<file path="src/rtl/fft_mem_sequencer_pkg.sv">
// Shared types for the FFT frame sequencer: state encoding, registered select bundle
// and the decode from a state to the mux selects it owns.
package fft_mem_sequencer_pkg;

   localparam int FFT_NUM_STAGES = 12;
   localparam int SEQ_CNT_W      = 16;

   typedef enum logic [2:0] {
      SEQ_IDLE      = 3'd0,
      SEQ_RX        = 3'd1,
      SEQ_STG_SETUP = 3'd2,
      SEQ_STG_RUN   = 3'd3,
      SEQ_TX        = 3'd4
   } seq_state_e;

   typedef struct packed {
      logic axis_rx;
      logic axis_tx;
      logic rmem_id;
      logic wmem_id;
      logic busy;
   } seq_sel_t;

   localparam seq_sel_t SEQ_SEL_RESET = '{axis_rx: 1'b0, axis_tx: 1'b0, rmem_id: 1'b0,
                                          wmem_id: 1'b1, busy: 1'b0};

   // Outside the FFT stages the engine reads mem0 and writes mem1, so it can never
   // corrupt mem0 while an AXIS adapter owns it.
   function automatic seq_sel_t seq_decode(input seq_state_e st, input logic stage_lsb);
      seq_sel_t sel;
      sel      = SEQ_SEL_RESET;
      sel.busy = 1'b1;
      unique case (st)
         SEQ_IDLE:                   sel.busy    = 1'b0;
         SEQ_RX:                     sel.axis_rx = 1'b1;
         SEQ_STG_SETUP, SEQ_STG_RUN: begin
            sel.rmem_id = stage_lsb;
            sel.wmem_id = ~stage_lsb;
         end
         SEQ_TX:                     sel.axis_tx = 1'b1;
         default:                    sel.busy    = 1'b0;
      endcase
      return sel;
   endfunction

   function automatic logic seq_counts(input seq_state_e st);
      return (st == SEQ_RX) || (st == SEQ_STG_RUN) || (st == SEQ_TX);
   endfunction

endpackage

</file>
<file path="src/rtl/fft_mem_sequencer.sv">
// Frame sequencer for the ping-pong FFT memory: RX -> NUM_STAGES x (setup, run) -> TX.
// Optional per-phase watchdog enabled by defining FFT_SEQ_TIMEOUT_EN.
module fft_mem_sequencer
   import fft_mem_sequencer_pkg::*;
#(
   parameter int FFT_SIZE    = 4096,
   parameter int NUM_STAGES  = FFT_NUM_STAGES,
   parameter int STAGE_W     = 4,
   parameter int TIMEOUT_CYC = 65535
) (
   input  logic               clk,
   input  logic               rst_n,
   input  logic               start,
   input  logic               rx_frame_done,
   input  logic               stage_done,
   input  logic               tx_frame_done,
   output logic               axis_rx,
   output logic               axis_tx,
   output logic               rmem_id,
   output logic               wmem_id,
   output logic               stage_start,
   output logic [STAGE_W-1:0] stage_idx,
   output logic               busy,
   output logic               frame_done,
   output logic               timeout_err
);

   if ((NUM_STAGES % 2) != 0 || NUM_STAGES < 2) begin : g_bad_stages
      $error("fft_mem_sequencer: NUM_STAGES must be even so the last stage writes mem0");
   end
   if ((1 << STAGE_W) < NUM_STAGES) begin : g_bad_stage_w
      $error("fft_mem_sequencer: STAGE_W too narrow for NUM_STAGES");
   end
   if (FFT_SIZE < 2 || (FFT_SIZE & (FFT_SIZE - 1)) != 0) begin : g_bad_size
      $error("fft_mem_sequencer: FFT_SIZE must be a power of two");
   end
   if (TIMEOUT_CYC < 1 || TIMEOUT_CYC >= (1 << SEQ_CNT_W)) begin : g_bad_timeout
      $error("fft_mem_sequencer: TIMEOUT_CYC must fit the 16-bit watchdog");
   end

   localparam logic [STAGE_W-1:0] LAST_STAGE = STAGE_W'(NUM_STAGES - 1);

   seq_state_e         state_q, state_d, phase_d;
   logic [STAGE_W-1:0] stage_idx_q, stage_idx_d;
   seq_sel_t           sel_q;
   logic               stage_start_q;
   logic               frame_done_q, frame_done_d;
   logic               timeout_fire;

   always_comb begin
      phase_d      = state_q;
      stage_idx_d  = stage_idx_q;
      frame_done_d = 1'b0;
      unique case (state_q)
         SEQ_IDLE: begin
            if (start) phase_d = SEQ_RX;
         end
         SEQ_RX: begin
            if (rx_frame_done) begin
               phase_d     = SEQ_STG_SETUP;
               stage_idx_d = '0;
            end
         end
         SEQ_STG_SETUP: begin
            phase_d = SEQ_STG_RUN;
         end
         SEQ_STG_RUN: begin
            if (stage_done) begin
               if (stage_idx_q == LAST_STAGE) begin
                  phase_d = SEQ_TX;
               end else begin
                  phase_d     = SEQ_STG_SETUP;
                  stage_idx_d = stage_idx_q + STAGE_W'(1);
               end
            end
         end
         SEQ_TX: begin
            if (tx_frame_done) begin
               phase_d      = SEQ_IDLE;
               frame_done_d = 1'b1;
            end
         end
         default: phase_d = SEQ_IDLE;
      endcase
      state_d = timeout_fire ? SEQ_IDLE : phase_d;
   end

   // Selects are registered from the next state so they settle on STG_SETUP entry;
   // stage_start fires one cycle later, in the first STG_RUN cycle.
   always_ff @(posedge clk or negedge rst_n) begin
      if (!rst_n) begin
         state_q       <= SEQ_IDLE;
         stage_idx_q   <= '0;
         sel_q         <= SEQ_SEL_RESET;
         stage_start_q <= 1'b0;
         frame_done_q  <= 1'b0;
      end else begin
         state_q       <= state_d;
         stage_idx_q   <= stage_idx_d;
         sel_q         <= seq_decode(state_d, stage_idx_d[0]);
         stage_start_q <= (state_q == SEQ_STG_SETUP);
         frame_done_q  <= frame_done_d;
      end
   end

`ifdef FFT_SEQ_TIMEOUT_EN
   logic [SEQ_CNT_W-1:0] cnt_q, cnt_d;
   logic                 timeout_err_q, timeout_err_d;

   // The watchdog only fires when no legitimate transition is already taking place.
   assign timeout_fire = seq_counts(state_q) && (cnt_q == SEQ_CNT_W'(TIMEOUT_CYC - 1)) &&
                         (phase_d == state_q);

   always_comb begin
      cnt_d         = cnt_q;
      timeout_err_d = timeout_err_q;
      if (state_d != state_q) begin
         cnt_d = '0;
      end else if (seq_counts(state_q)) begin
         cnt_d = cnt_q + SEQ_CNT_W'(1);
      end
      if (state_q == SEQ_IDLE && start) begin
         timeout_err_d = 1'b0;
      end
      if (timeout_fire) begin
         timeout_err_d = 1'b1;
      end
   end

   always_ff @(posedge clk or negedge rst_n) begin
      if (!rst_n) begin
         cnt_q         <= '0;
         timeout_err_q <= 1'b0;
      end else begin
         cnt_q         <= cnt_d;
         timeout_err_q <= timeout_err_d;
      end
   end

   assign timeout_err = timeout_err_q;
`else
   assign timeout_fire = 1'b0;
   assign timeout_err  = 1'b0;
`endif

   assign axis_rx     = sel_q.axis_rx;
   assign axis_tx     = sel_q.axis_tx;
   assign rmem_id     = sel_q.rmem_id;
   assign wmem_id     = sel_q.wmem_id;
   assign busy        = sel_q.busy;
   assign stage_start = stage_start_q;
   assign stage_idx   = stage_idx_q;
   assign frame_done  = frame_done_q;

endmodule
</file>
<file path="config.mk">
export PLATFORM = ihp-sg13g2
export DESIGN_NAME = fft_mem_sequencer
export DESIGN_NICKNAME = d
export VERILOG_FILES = /design/src/rtl/fft_mem_sequencer_pkg.sv /design/src/rtl/fft_mem_sequencer.sv
export SDC_FILE = /design/constraint.sdc
export NUM_CORES = 1
export LEC_CHECK = 0
export BUFFER_PORTS_ARGS = -buffer_cell sg13g2_buf_4
export CAP_MARGIN = 20
export CORE_AREA = 18 18 81 84
export CTS_CLUSTER_SIZE = 8
export DETAILED_ROUTE_END_ITERATION = 10
export DIE_AREA = 0 0 99 102
export HOLD_SLACK_MARGIN = 0.06
export PLACE_DENSITY = 0.59
export SLEW_MARGIN = 5
export SYNTH_ARGS = -nofsm -noshare
export SYNTH_HDL_FRONTEND = slang
export SYNTH_SLANG_ARGS = --single-unit
</file>
<file path="constraint.sdc">
create_clock -name clk -period 1.1 [get_ports clk]
set_input_delay 0.165 -clock clk [delete_from_list [all_inputs] [get_ports clk]]
set_output_delay 0.165 -clock clk [all_outputs]
set_load 0.02 [all_outputs]
</file>
==> results of run 1 <==
==> cells in the final DEF (no fill, tap or decap), drive strengths merged <==
master	instances
buf	20
dfrbpq	13
nand2	7
nor2	6
o21ai	6
inv	3
nor2b	3
nand2b	2
nor3	2
and3	2
nand3	2
a21o	2
and2	1
xnor2	1
mux2	1
nand4	1
nand3b	1
a22oi	1
xor2	1
a21oi	1
or4	1
tielo	1
==> worst register-to-register path, stage delays in order (launching register included) <==
cell,delay (ps)
dfrbpq_1,270
and2_1,200
nand3_1,140
a21o_1,140
a21o_1,110
==> cell type report <==
type / instances / share of cell area
flip-flops and latches: 13 / 0.478
multi-input cells: 41 / 0.304
repair buffers: 17 / 0.180
clock buffers: 3 / 0.0204
inverters: 2 / 0.00817
tie cells: 1 / 0.00545
clock inverters: 1 / 0.00409
==> worst paths after layout <==
check                                      from                        to  slack [ps]
min                               tx_frame_done      frame_done$_DFF_PN0_         160
min in group asynchronous                 rst_n      state_q[0]$_DFF_PN0_         200
max                        state_q[0]$_DFF_PN0_  stage_idx[3]$_DFFE_PN0P_         140
max reg2reg                state_q[0]$_DFF_PN0_  stage_idx[3]$_DFFE_PN0P_         140
max in group asynchronous                 rst_n     stage_start$_DFF_PN0_         630
min reg2reg                state_q[0]$_DFF_PN0_     stage_start$_DFF_PN0_         370
==> report_power, final <==
group / internal (mW) / switching (mW)
Sequential: 0.851 / 0.0995
Combinational: 0.253 / 0.243
Clock: 0.0576 / 0.0938
Total: 1.16 / 0.436
==> routing by layer <==
layer | track usage | up-vias | wire [um]
Metal5 | 0 | - | 0
Metal2 | 0.0649 | 202 | 934
Metal3 | 0.0502 | 2 | 917
Metal4 | 0 | 0 | 2
Metal1 | - | 246 | -
==> registers in the layout (all words and copies together), names as in the netlist <==
signal / count
axis_rx: 1
busy: 1
frame_done: 1
rmem_id: 1
stage_idx: 4
stage_start: 1
state_q: 3
wmem_id: 1
==> cells by family after synthesis <==
kind of cell,count (synthesis),synth area share
compound gates,10,0.0915
other cells,1,0.00666
mux,1,0.0183
simple gates,28,0.235
flops,13,0.584
buf+inv,4,0.0383
xor+xnor,2,0.0266
==> impl_metrics.csv, run 1 <==
group,metric,value,unit
synthesis,yosys_warnings,1,
routing,drc,0,
clocking,path_clk_slew,80,ps
worst_setup_path,cp-start-kind,"flop",
sta,drv_slew,0,
synthesis,synth_common_cells,"dfrbpq_1, nand2_1, nor2_1, o21ai_1",
synthesis,synth_flop_cell,"dfrbpq_1",
run,max_cap_viol_count,0,
placed_design,dp_hpwl,1.46,mm
cells_and_area,n_antenna_cell,0,
placed_design,place_congestion,0.462,
floorplan,initial_core_util,0.272,
worst_setup_path,cp_top_family,"simple AND/OR/NAND/NOR gates",
sta,setup_slack,143,ps
placed_design,placed_cell_area,0.00130,mm^2
cells_and_area,n_fill_cell,265,
floorplan,die_y,102,um
placed_design,dp_slack,173,ps
sta,max_freq,1.05,GHz
power_and_ir_drop,p_leak,175,nW
sta,hold_viol,0,
routing,post_drt_wl_per_cell,23.8,um
routing,vias_per_cell,5.77,
floorplan,fp.coreArea,0.00401,mm^2
sta,rsz0062_at_grt,"false",
worst_setup_path,r2r_cells,4,
global_routing,grt_max_degree,9,
cells_and_area,nets,85,
worst_setup_path,cp-end-kind,"flop",
routing,postRouteAntennaNets,0,
synthesis,synth_top_area_cell,"dfrbpq_1",
worst_setup_path,cp_max_fo,7,
power_and_ir_drop,finalPower,1.60,mW
cells_and_area,stdcell_area,0.00133,mm^2
global_routing,grtUsageTotal,0.0285,
power_and_ir_drop,p_per_area,1200,mW/mm^2
cells_and_area,fin_util,0.332,
clocking,cts_tree,"done",
floorplan,die_w,99,um
clocking,cts_root_buf,"buf_2",
worst_setup_path,arrival,1030,ps
sta,drv_fanout,0,
clocking,ctsResizeCount,0,
worst_setup_path,cp.required,1170,ps
sta,tightest_slew,202,ps
synthesis,ys_ff_latch,13,
floorplan,taps,0,
cells_and_area,fin_cells,78,
global_routing,grt_pass1_wl,3.06,mm
synthesis,synth_top_area_frac,0.584,
cells_and_area,seqCellArea,637,um^2
worst_setup_path,max_stage_delay,270,ps
clocking,post-cts-setup-buffer-count,0,
power_and_ir_drop,vdd_drop_max,0.00205,V
routing,firstDrtPassIters,4,
hold_path,hp-class,"in2reg",
sta,finClkSkew,11.6,ps
clocking,insertion_delay,170,ps
global_routing,grt_pass1_vias,466,
worst_setup_path,cp_slowest_cell,"dfrbpq_1",
synthesis,post-synth-top-count-cell,"dfrbpq_1",
hold_path,hold_depth,2,
floorplan,std_cell_rows,17,
worst_setup_path,crit_type,"reg2reg",
clocking,cts.sinks,13,
synthesis,synth_area_leaders,"dfrbpq_1, o21ai_1, nand2_1",
sta,period_share,0.870,
synthesis,ys_types,25,
worst_setup_path,path_buf_inv,0,
sta,setup_violations,0,
global_routing,globalRouteOverflowTotal,0,
synthesis,synth.cell_area,0.00109,mm^2
synthesis,ys_seq_area_frac,0.584,
placed_design,place_inst,74,
cells_and_area,area.growth.synth_to_final,22.1,%
synthesis,syn-num-nets,65,
placed_design,port_buffers,16,
clocking,clk_path_buf_depth,2,
synthesis,synth_cells,59,
cells_and_area,drive_above_1_share,0.282,
clocking,cts_buffers,3,
clocking,cts_hold_buf,0,
sta,slew_headroom,0.919,
sta,tns,0,ps
sta,fin_hold_ws,157,ps
worst_setup_path,cp.depth,4,
worst_setup_path,cp_common_cell,"a21o_1",
cells_and_area,multi_input_area,405,um^2
floorplan,die_area,0.0101,mm^2
synthesis,syn_avg_cell_area,18.5,um^2
run_status,status,"completed",
worst_setup_path,crit_chain,"and2_1, nand3_1, a21o_1, a21o_1",
routing,wl,1.85,mm
routing,first_iter_violations,27,
floorplan,pin_count,18,
global_routing,antenna_found_initial,0,
routing,vias,450,
clocking,h-tree-depth,1,
sta,min_period,957,ps
Power figures use the tool's default switching activity.
==> run 2: changes to the inputs <==
CAP_MARGIN = default   (was 20)
CORE_AREA = 25 25 88 91   (was 18 18 81 84)
CTS_BUF_LIST = sg13g2_buf_2   (was default)
DIE_AREA = 0 0 113 116   (was 0 0 99 102)
==> run 2 against run 1 <==
Worst setup slack better by 3.1 ps. Core utilization unchanged. Clock skew down 7.2 ps. Sequential share of layout area unchanged. Highest routed layer unchanged. Critical path depth unchanged. Critical path type unchanged. Sequential power about the same. Cell count unchanged. Clock power down 3%.
==> impl_metrics.csv, run 2 (synthesized netlist as in run 1, its figures left out) <==
group,metric,value,unit
sta,setup_violations,0,
placed_design,placed_cell_area,0.00130,mm^2
sta,max_freq,1.05,GHz
cells_and_area,n_fill_cell,263,
clocking,clk_path_buf_depth,2,
worst_setup_path,reg2reg_from,"state_q[0]$_DFF_PN0_",
cells_and_area,fin_util,0.332,
worst_setup_path,ff2ff_setup_slack,150,ps
power_and_ir_drop,p_per_area,1200,mW/mm^2
cells_and_area,stdcell_area,0.00133,mm^2
sta,setup_slack,146,ps
sta,rsz0062_at_grt,"false",
worst_setup_path,r2r_cells,4,
power_and_ir_drop,p_leak,174,nW
floorplan,die_y,116,um
sta,fin_hold_ws,145,ps
sta,slew_headroom,0.914,
clocking,cts_buffers,3,
worst_setup_path,cp.required,1160,ps
global_routing,grtUsageTotal,0.0222,
cells_and_area,drive_above_1_share,0.282,
clocking,h-tree-depth,1,
clocking,ctsResizeCount,0,
routing,post_drt_wl_per_cell,26.3,um
sta,drv_slew,0,
power_and_ir_drop,vdd_drop_max,0.00259,V
run,max_cap_viol_count,0,
global_routing,grt_pass1_wl,3.14,mm
cells_and_area,fin_cells,78,
clocking,cts_hold_buf,0,
floorplan,taps,0,
worst_setup_path,arrival,1020,ps
worst_setup_path,crit_start,"state_q[0]$_DFF_PN0_",
cells_and_area,seqCellArea,637,um^2
floorplan,die_area,0.0131,mm^2
routing,vias_per_cell,5.90,
routing,vias,460,
power_and_ir_drop,finalPower,1.60,mW
floorplan,std_cell_rows,17,
worst_setup_path,cp-end-kind,"flop",
routing,wl,2.05,mm
placed_design,place_congestion,0.515,
worst_setup_path,crit_type,"reg2reg",
routing,drc,0,
placed_design,port_buffers,16,
worst_setup_path,endpoint,"stage_idx[3]$_DFFE_PN0P_",
worst_setup_path,r2r_end,"stage_idx[3]$_DFFE_PN0P_",
clocking,cts_root_buf,"buf_2",
worst_setup_path,cp_max_fo,7,
clocking,cts_tree,"done",
placed_design,place_inst,74,
cells_and_area,final_cell_mix,"buf_4, dfrbpq_1, nor2_1, nand2_1, o21ai_1",
hold_path,hp-class,"in2reg",
floorplan,fp.coreArea,0.00401,mm^2
run_status,status,"completed",
sta,finClkSkew,4.48,ps
routing,postRouteAntennaNets,0,
clocking,cts.sinks,13,
cells_and_area,multi_input_area,405,um^2
sta,period_share,0.867,
floorplan,pin_count,18,
floorplan,initial_core_util,0.272,
global_routing,antenna_found_initial,0,
global_routing,grt_pass1_vias,455,
placed_design,dp_slack,161,ps
floorplan,die_w,113,um
clocking,insertion_delay,170,ps
sta,tns,0,ps
worst_setup_path,cp-start-kind,"flop",
global_routing,globalRouteOverflowTotal,0,
cells_and_area,layout_commonest_cell,"buf_4",
sta,tightest_slew,217,ps
sta,hold_viol,0,
cells_and_area,largest_register_ffs,4,
placed_design,dp_hpwl,1.66,mm
clocking,path_clk_slew,70,ps
sta,drv_fanout,0,
routing,firstDrtPassIters,3,
cells_and_area,nets,85,
sta,min_period,954,ps
cells_and_area,n_antenna_cell,0,
cells_and_area,area.growth.synth_to_final,22.1,%
clocking,post-cts-setup-buffer-count,0,
routing,first_iter_violations,59,
global_routing,grt_max_degree,9,
## run 2: cell counts in the layout (fill, tap and decap cells not counted)
Identical to the previous run, type by type.
## run 2: area by class of cell
| type | count | share of cell area |
|---|---|---|
| sequential | 13 | 0.478 |
| multi-input combinational | 41 | 0.304 |
| clock inverter | 1 | 0.00409 |
| tie | 1 | 0.00545 |
| clock buffer | 3 | 0.0204 |
| timing repair buffer | 17 | 0.180 |
| inverter | 2 | 0.00817 |
## run 2: critical path, stage by stage (launching register included)
cell,delay (ps)
dfrbpq_1,260
and2_1,200
nand3_1,140
a21o_1,140
a21o_1,110
## run 2: power breakdown
group	switching, mW	internal, mW
sequential	0.101	0.852
combinational	0.252	0.253
clock	0.0894	0.0574
## run 2: how the worst min path moves through the flow
stage	from	end	slack, ps	cells after the start
finish	tx_frame_done	frame_done$_DFF_PN0_	150	2
global route	tx_frame_done	frame_done$_DFF_PN0_	130	2
CTS	tx_frame_done	frame_done$_DFF_PN0_	140	2
floorplan	rst_n	axis_rx$_DFF_PN0_	260	0
detailed placement	state_q[0]$_DFF_PN0_	stage_start$_DFF_PN0_	330	1
global placement	state_q[0]$_DFF_PN0_	stage_start$_DFF_PN0_	320	1
## run 2: routing by layer
| metal | vias to the layer above | GRT usage | wire (um) |
|---|---|---|---|
| Metal2 | 211 | 0.0549 | 1070 |
| Metal1 | 245 | - | - |
| Metal5 | - | 0 | 0 |
| Metal3 | 4 | 0.0358 | 964 |
| Metal4 | 0 | 0 | 14 |
==> run 3: changes to the inputs <==
--- a/config.mk
+++ b/config.mk
@@ -6,4 +6,5 @@
 export NUM_CORES = 1
 export LEC_CHECK = 0
+export ABC_AREA = 1
 export BUFFER_PORTS_ARGS = -buffer_cell sg13g2_buf_4
 export CORE_AREA = 25 25 88 91
@@ -13,5 +14,5 @@
 export DIE_AREA = 0 0 113 116
 export HOLD_SLACK_MARGIN = 0.06
-export PLACE_DENSITY = 0.59
+export PLACE_DENSITY = 0.61
 export SLEW_MARGIN = 5
 export SYNTH_ARGS = -nofsm -noshare
==> constraint.sdc (replaced) <==
create_clock -name clk -period 1.1 [get_ports clk]
set_input_delay 0.055 -clock clk [delete_from_list [all_inputs] [get_ports clk]]
set_output_delay 0.055 -clock clk [all_outputs]
set_load 0.02 [all_outputs]
==> run 3 against run 2 <==
Via count increased by 9.8%. Worst setup slack improved by 20 ps. Synthesized cell count grew 25%. Highest routed layer unchanged. Register-to-register slack gained 20 ps. Cell area up 7.2%. Sequential power up 0.7%.
==> impl_metrics.csv, run 3 <==
group,metric,value,unit
clocking,post-cts-setup-buffer-count,0,
hold_path,hp-class,"in2async",
routing,wl,2.07,mm
clocking,cts_buffers,3,
worst_setup_path,ff2ff_setup_slack,170,ps
synthesis,post-synth-top-count-cell,"dfrbpq_1",
sta,drv_slew,0,
worst_setup_path,crit_type,"reg2reg",
cells_and_area,final_cell_mix,"buf_4, dfrbpq_1, nand2_1, inv_1, nand3_1",
placed_design,port_buffers,16,
floorplan,std_cell_rows,17,
sta,tightest_slew,216,ps
sta,fin_hold_ws,75.8,ps
routing,firstDrtPassIters,4,
power_and_ir_drop,vdd_drop_max,0.00771,V
synthesis,synth_common_cells,"dfrbpq_1, nand2_1, nand3_1",
synthesis,synth_area_leaders,"dfrbpq_1, nand3_1, nand2_1",
global_routing,grt_pass1_vias,509,
clocking,cts.sinks,13,
cells_and_area,largest_register_ffs,4,
worst_setup_path,cp_max_fo,7,
power_and_ir_drop,finalPower,1.66,mW
power_and_ir_drop,swShare,0.295,
floorplan,taps,0,
sta,tns,0,ps
floorplan,fp.coreArea,0.00401,mm^2
synthesis,synth.cell_area,0.00115,mm^2
worst_setup_path,reg2reg_from,"state_q[1]$_DFF_PN0_",
global_routing,grt_pass1_wl,3.32,mm
routing,first_iter_violations,54,
cells_and_area,n_antenna_cell,0,
synthesis,synth_top_area_frac,0.555,
sta,setup_violations,0,
clocking,cts_hold_buf,1,
routing,drc,0,
placed_design,dp_hpwl,1.76,mm
routing,vias_per_cell,5.32,
floorplan,die_w,113,um
synthesis,syn-num-nets,80,
power_and_ir_drop,seq_power_share,0.578,
synthesis,ys_types,20,
cells_and_area,area.growth.synth_to_final,24.5,%
clocking,cts_root_buf,"buf_2",
sta,min_period,934,ps
global_routing,grt_max_degree,9,
placed_design,place_congestion,0.509,
cells_and_area,layout_commonest_cell,"buf_4",
worst_setup_path,cp.required,1150,ps
sta,hold_viol,0,
floorplan,die_y,116,um
global_routing,grtUsageTotal,0.0232,
power_and_ir_drop,cellInternalPower,1.17,mW
synthesis,ys_seq_area_frac,0.555,
cells_and_area,drive_above_1_share,0.305,
routing,metal4WireLength,64,um
worst_setup_path,r2r_cells,6,
sta,period_share,0.849,
power_and_ir_drop,switching_power,0.490,mW
synthesis,synth_top_area_cell,"dfrbpq_1",
routing,wl_metal2,970,um
worst_setup_path,cp-end-kind,"flop",
routing,postRouteAntennaNets,0,
floorplan,initial_core_util,0.286,
floorplan,die_area,0.0131,mm^2
run_status,status,"completed",
cells_and_area,nets,102,
routing,post_drt_wl_per_cell,21.8,um
synthesis,synth_cells,74,
clocking,ctsResizeCount,0,
clocking,h-tree-depth,1,
synthesis,synth_flop_cell,"dfrbpq_1",
sta,rsz0062_at_grt,"false",
power_and_ir_drop,clock_power_share,0.091,
routing,vias,505,
global_routing,antenna_found_initial,0,
global_routing,globalRouteOverflowTotal,0,
clocking,path_clk_slew,80,ps
clocking,cts_tree,"done",
synthesis,yosys_warnings,1,
routing,wl_metal3,1.04,mm
floorplan,pin_count,18,
sta,finClkSkew,5.96,ps
power_and_ir_drop,p_leak,169,nW
routing,top_layer,"Metal4",
sta,slew_headroom,0.914,
clocking,insertion_delay,170,ps
sta,max_freq,1.07,GHz
power_and_ir_drop,pwr-share-comb,0.331,
power_and_ir_drop,p_per_area,1160,mW/mm^2
clocking,clk_path_buf_depth,2,
synthesis,ys_ff_latch,13,
worst_setup_path,r2r_end,"rmem_id$_DFF_PN0_",
sta,drv_fanout,0,
synthesis,syn_avg_cell_area,15.5,um^2
run,max_cap_viol_count,0,
worst_setup_path,cp-start-kind,"flop",
worst_setup_path,arrival,990,ps
==> run 3: worst max-delay path by stage <==
stage | start | to | slack, ps | depth (start not counted)
after detailed placement | stage_idx[0]$_DFF_PN0_ | busy$_DFF_PN0_ | 190 | 7
final | state_q[1]$_DFF_PN0_ | rmem_id$_DFF_PN0_ | 170 | 6
after CTS | stage_idx[0]$_DFF_PN0_ | busy$_DFF_PN0_ | 160 | 7
after floorplan | stage_idx[0]$_DFF_PN0_ | busy$_DFF_PN0_ | 260 | 7
after global routing | state_q[1]$_DFF_PN0_ | rmem_id$_DFF_PN0_ | 20 | 6
after global placement | stage_idx[0]$_DFF_PN0_ | busy$_DFF_PN0_ | 210 | 7
==> run 3: metrics by stage <==
| step | std cells | util | worst slack [ps] | cell area [um^2] |
|---|---|---|---|---|
| CTS | 95 | 0.356 | 163 | 1430 |
| global route | 95 | 0.356 | 23.0 | 1430 |
| floorplan | 74 | - | 262 | 1150 |
| finish | 95 | 0.356 | 166 | 1430 |
| global placement | 90 | 0.344 | 212 | 1380 |
| detailed placement | 90 | 0.344 | 189 | 1380 |
==> run 3: power by group through the flow <==
stage | registers, mW | logic (mW) | clock network (mW)
after detailed placement | 0.976 | 0.560 | 0
after global placement | 0.971 | 0.552 | 0
final | 0.959 | 0.549 | 0.151
after floorplan | 1.02 | 0.272 | 0
after CTS | 0.963 | 0.566 | 0.157
after global routing | 0.979 | 0.623 | 0.172
==> run 3: routing by layer <==
| metal | up-vias | GRT usage |
|---|---|---|
| Metal1 | 285 | - |
| Metal2 | 208 | 0.0552 |
| Metal3 | 12 | 0.0392 |
| Metal4 | 0 | 0 |
| Metal5 | - | 0 |
==> run 3: final cells by class <==
class / count / area [um^2]
fillers: 263 / 2580
flip-flops and latches: 13 / 637
multi-input cells: 46 / 417
repair buffers: 18 / 256
inverters: 13 / 78.0
clock buffers: 3 / 27.2
tie cells: 1 / 7.26
clock inverters: 1 / 5.44
==> run 3: cells by family (layout without fill, tap and decap cells) <==
group           after synthesis  in the layout  synth area share
simple gates                 42             42             0.326
flops                        13             13             0.555
other cells                   1              1           0.00633
xor+xnor                      1              1            0.0127
buf+inv                      14             35            0.0744
compound gates                3              3            0.0253
==> run 3: worst max-delay path, stage by stage, from the launching register on <==
cell,delay [ps]
dfrbpq_1,270
nand3_1,120
nor2_2,150
nand2_2,110
nand2_2,60
nor2_2,60
nor2_1,50
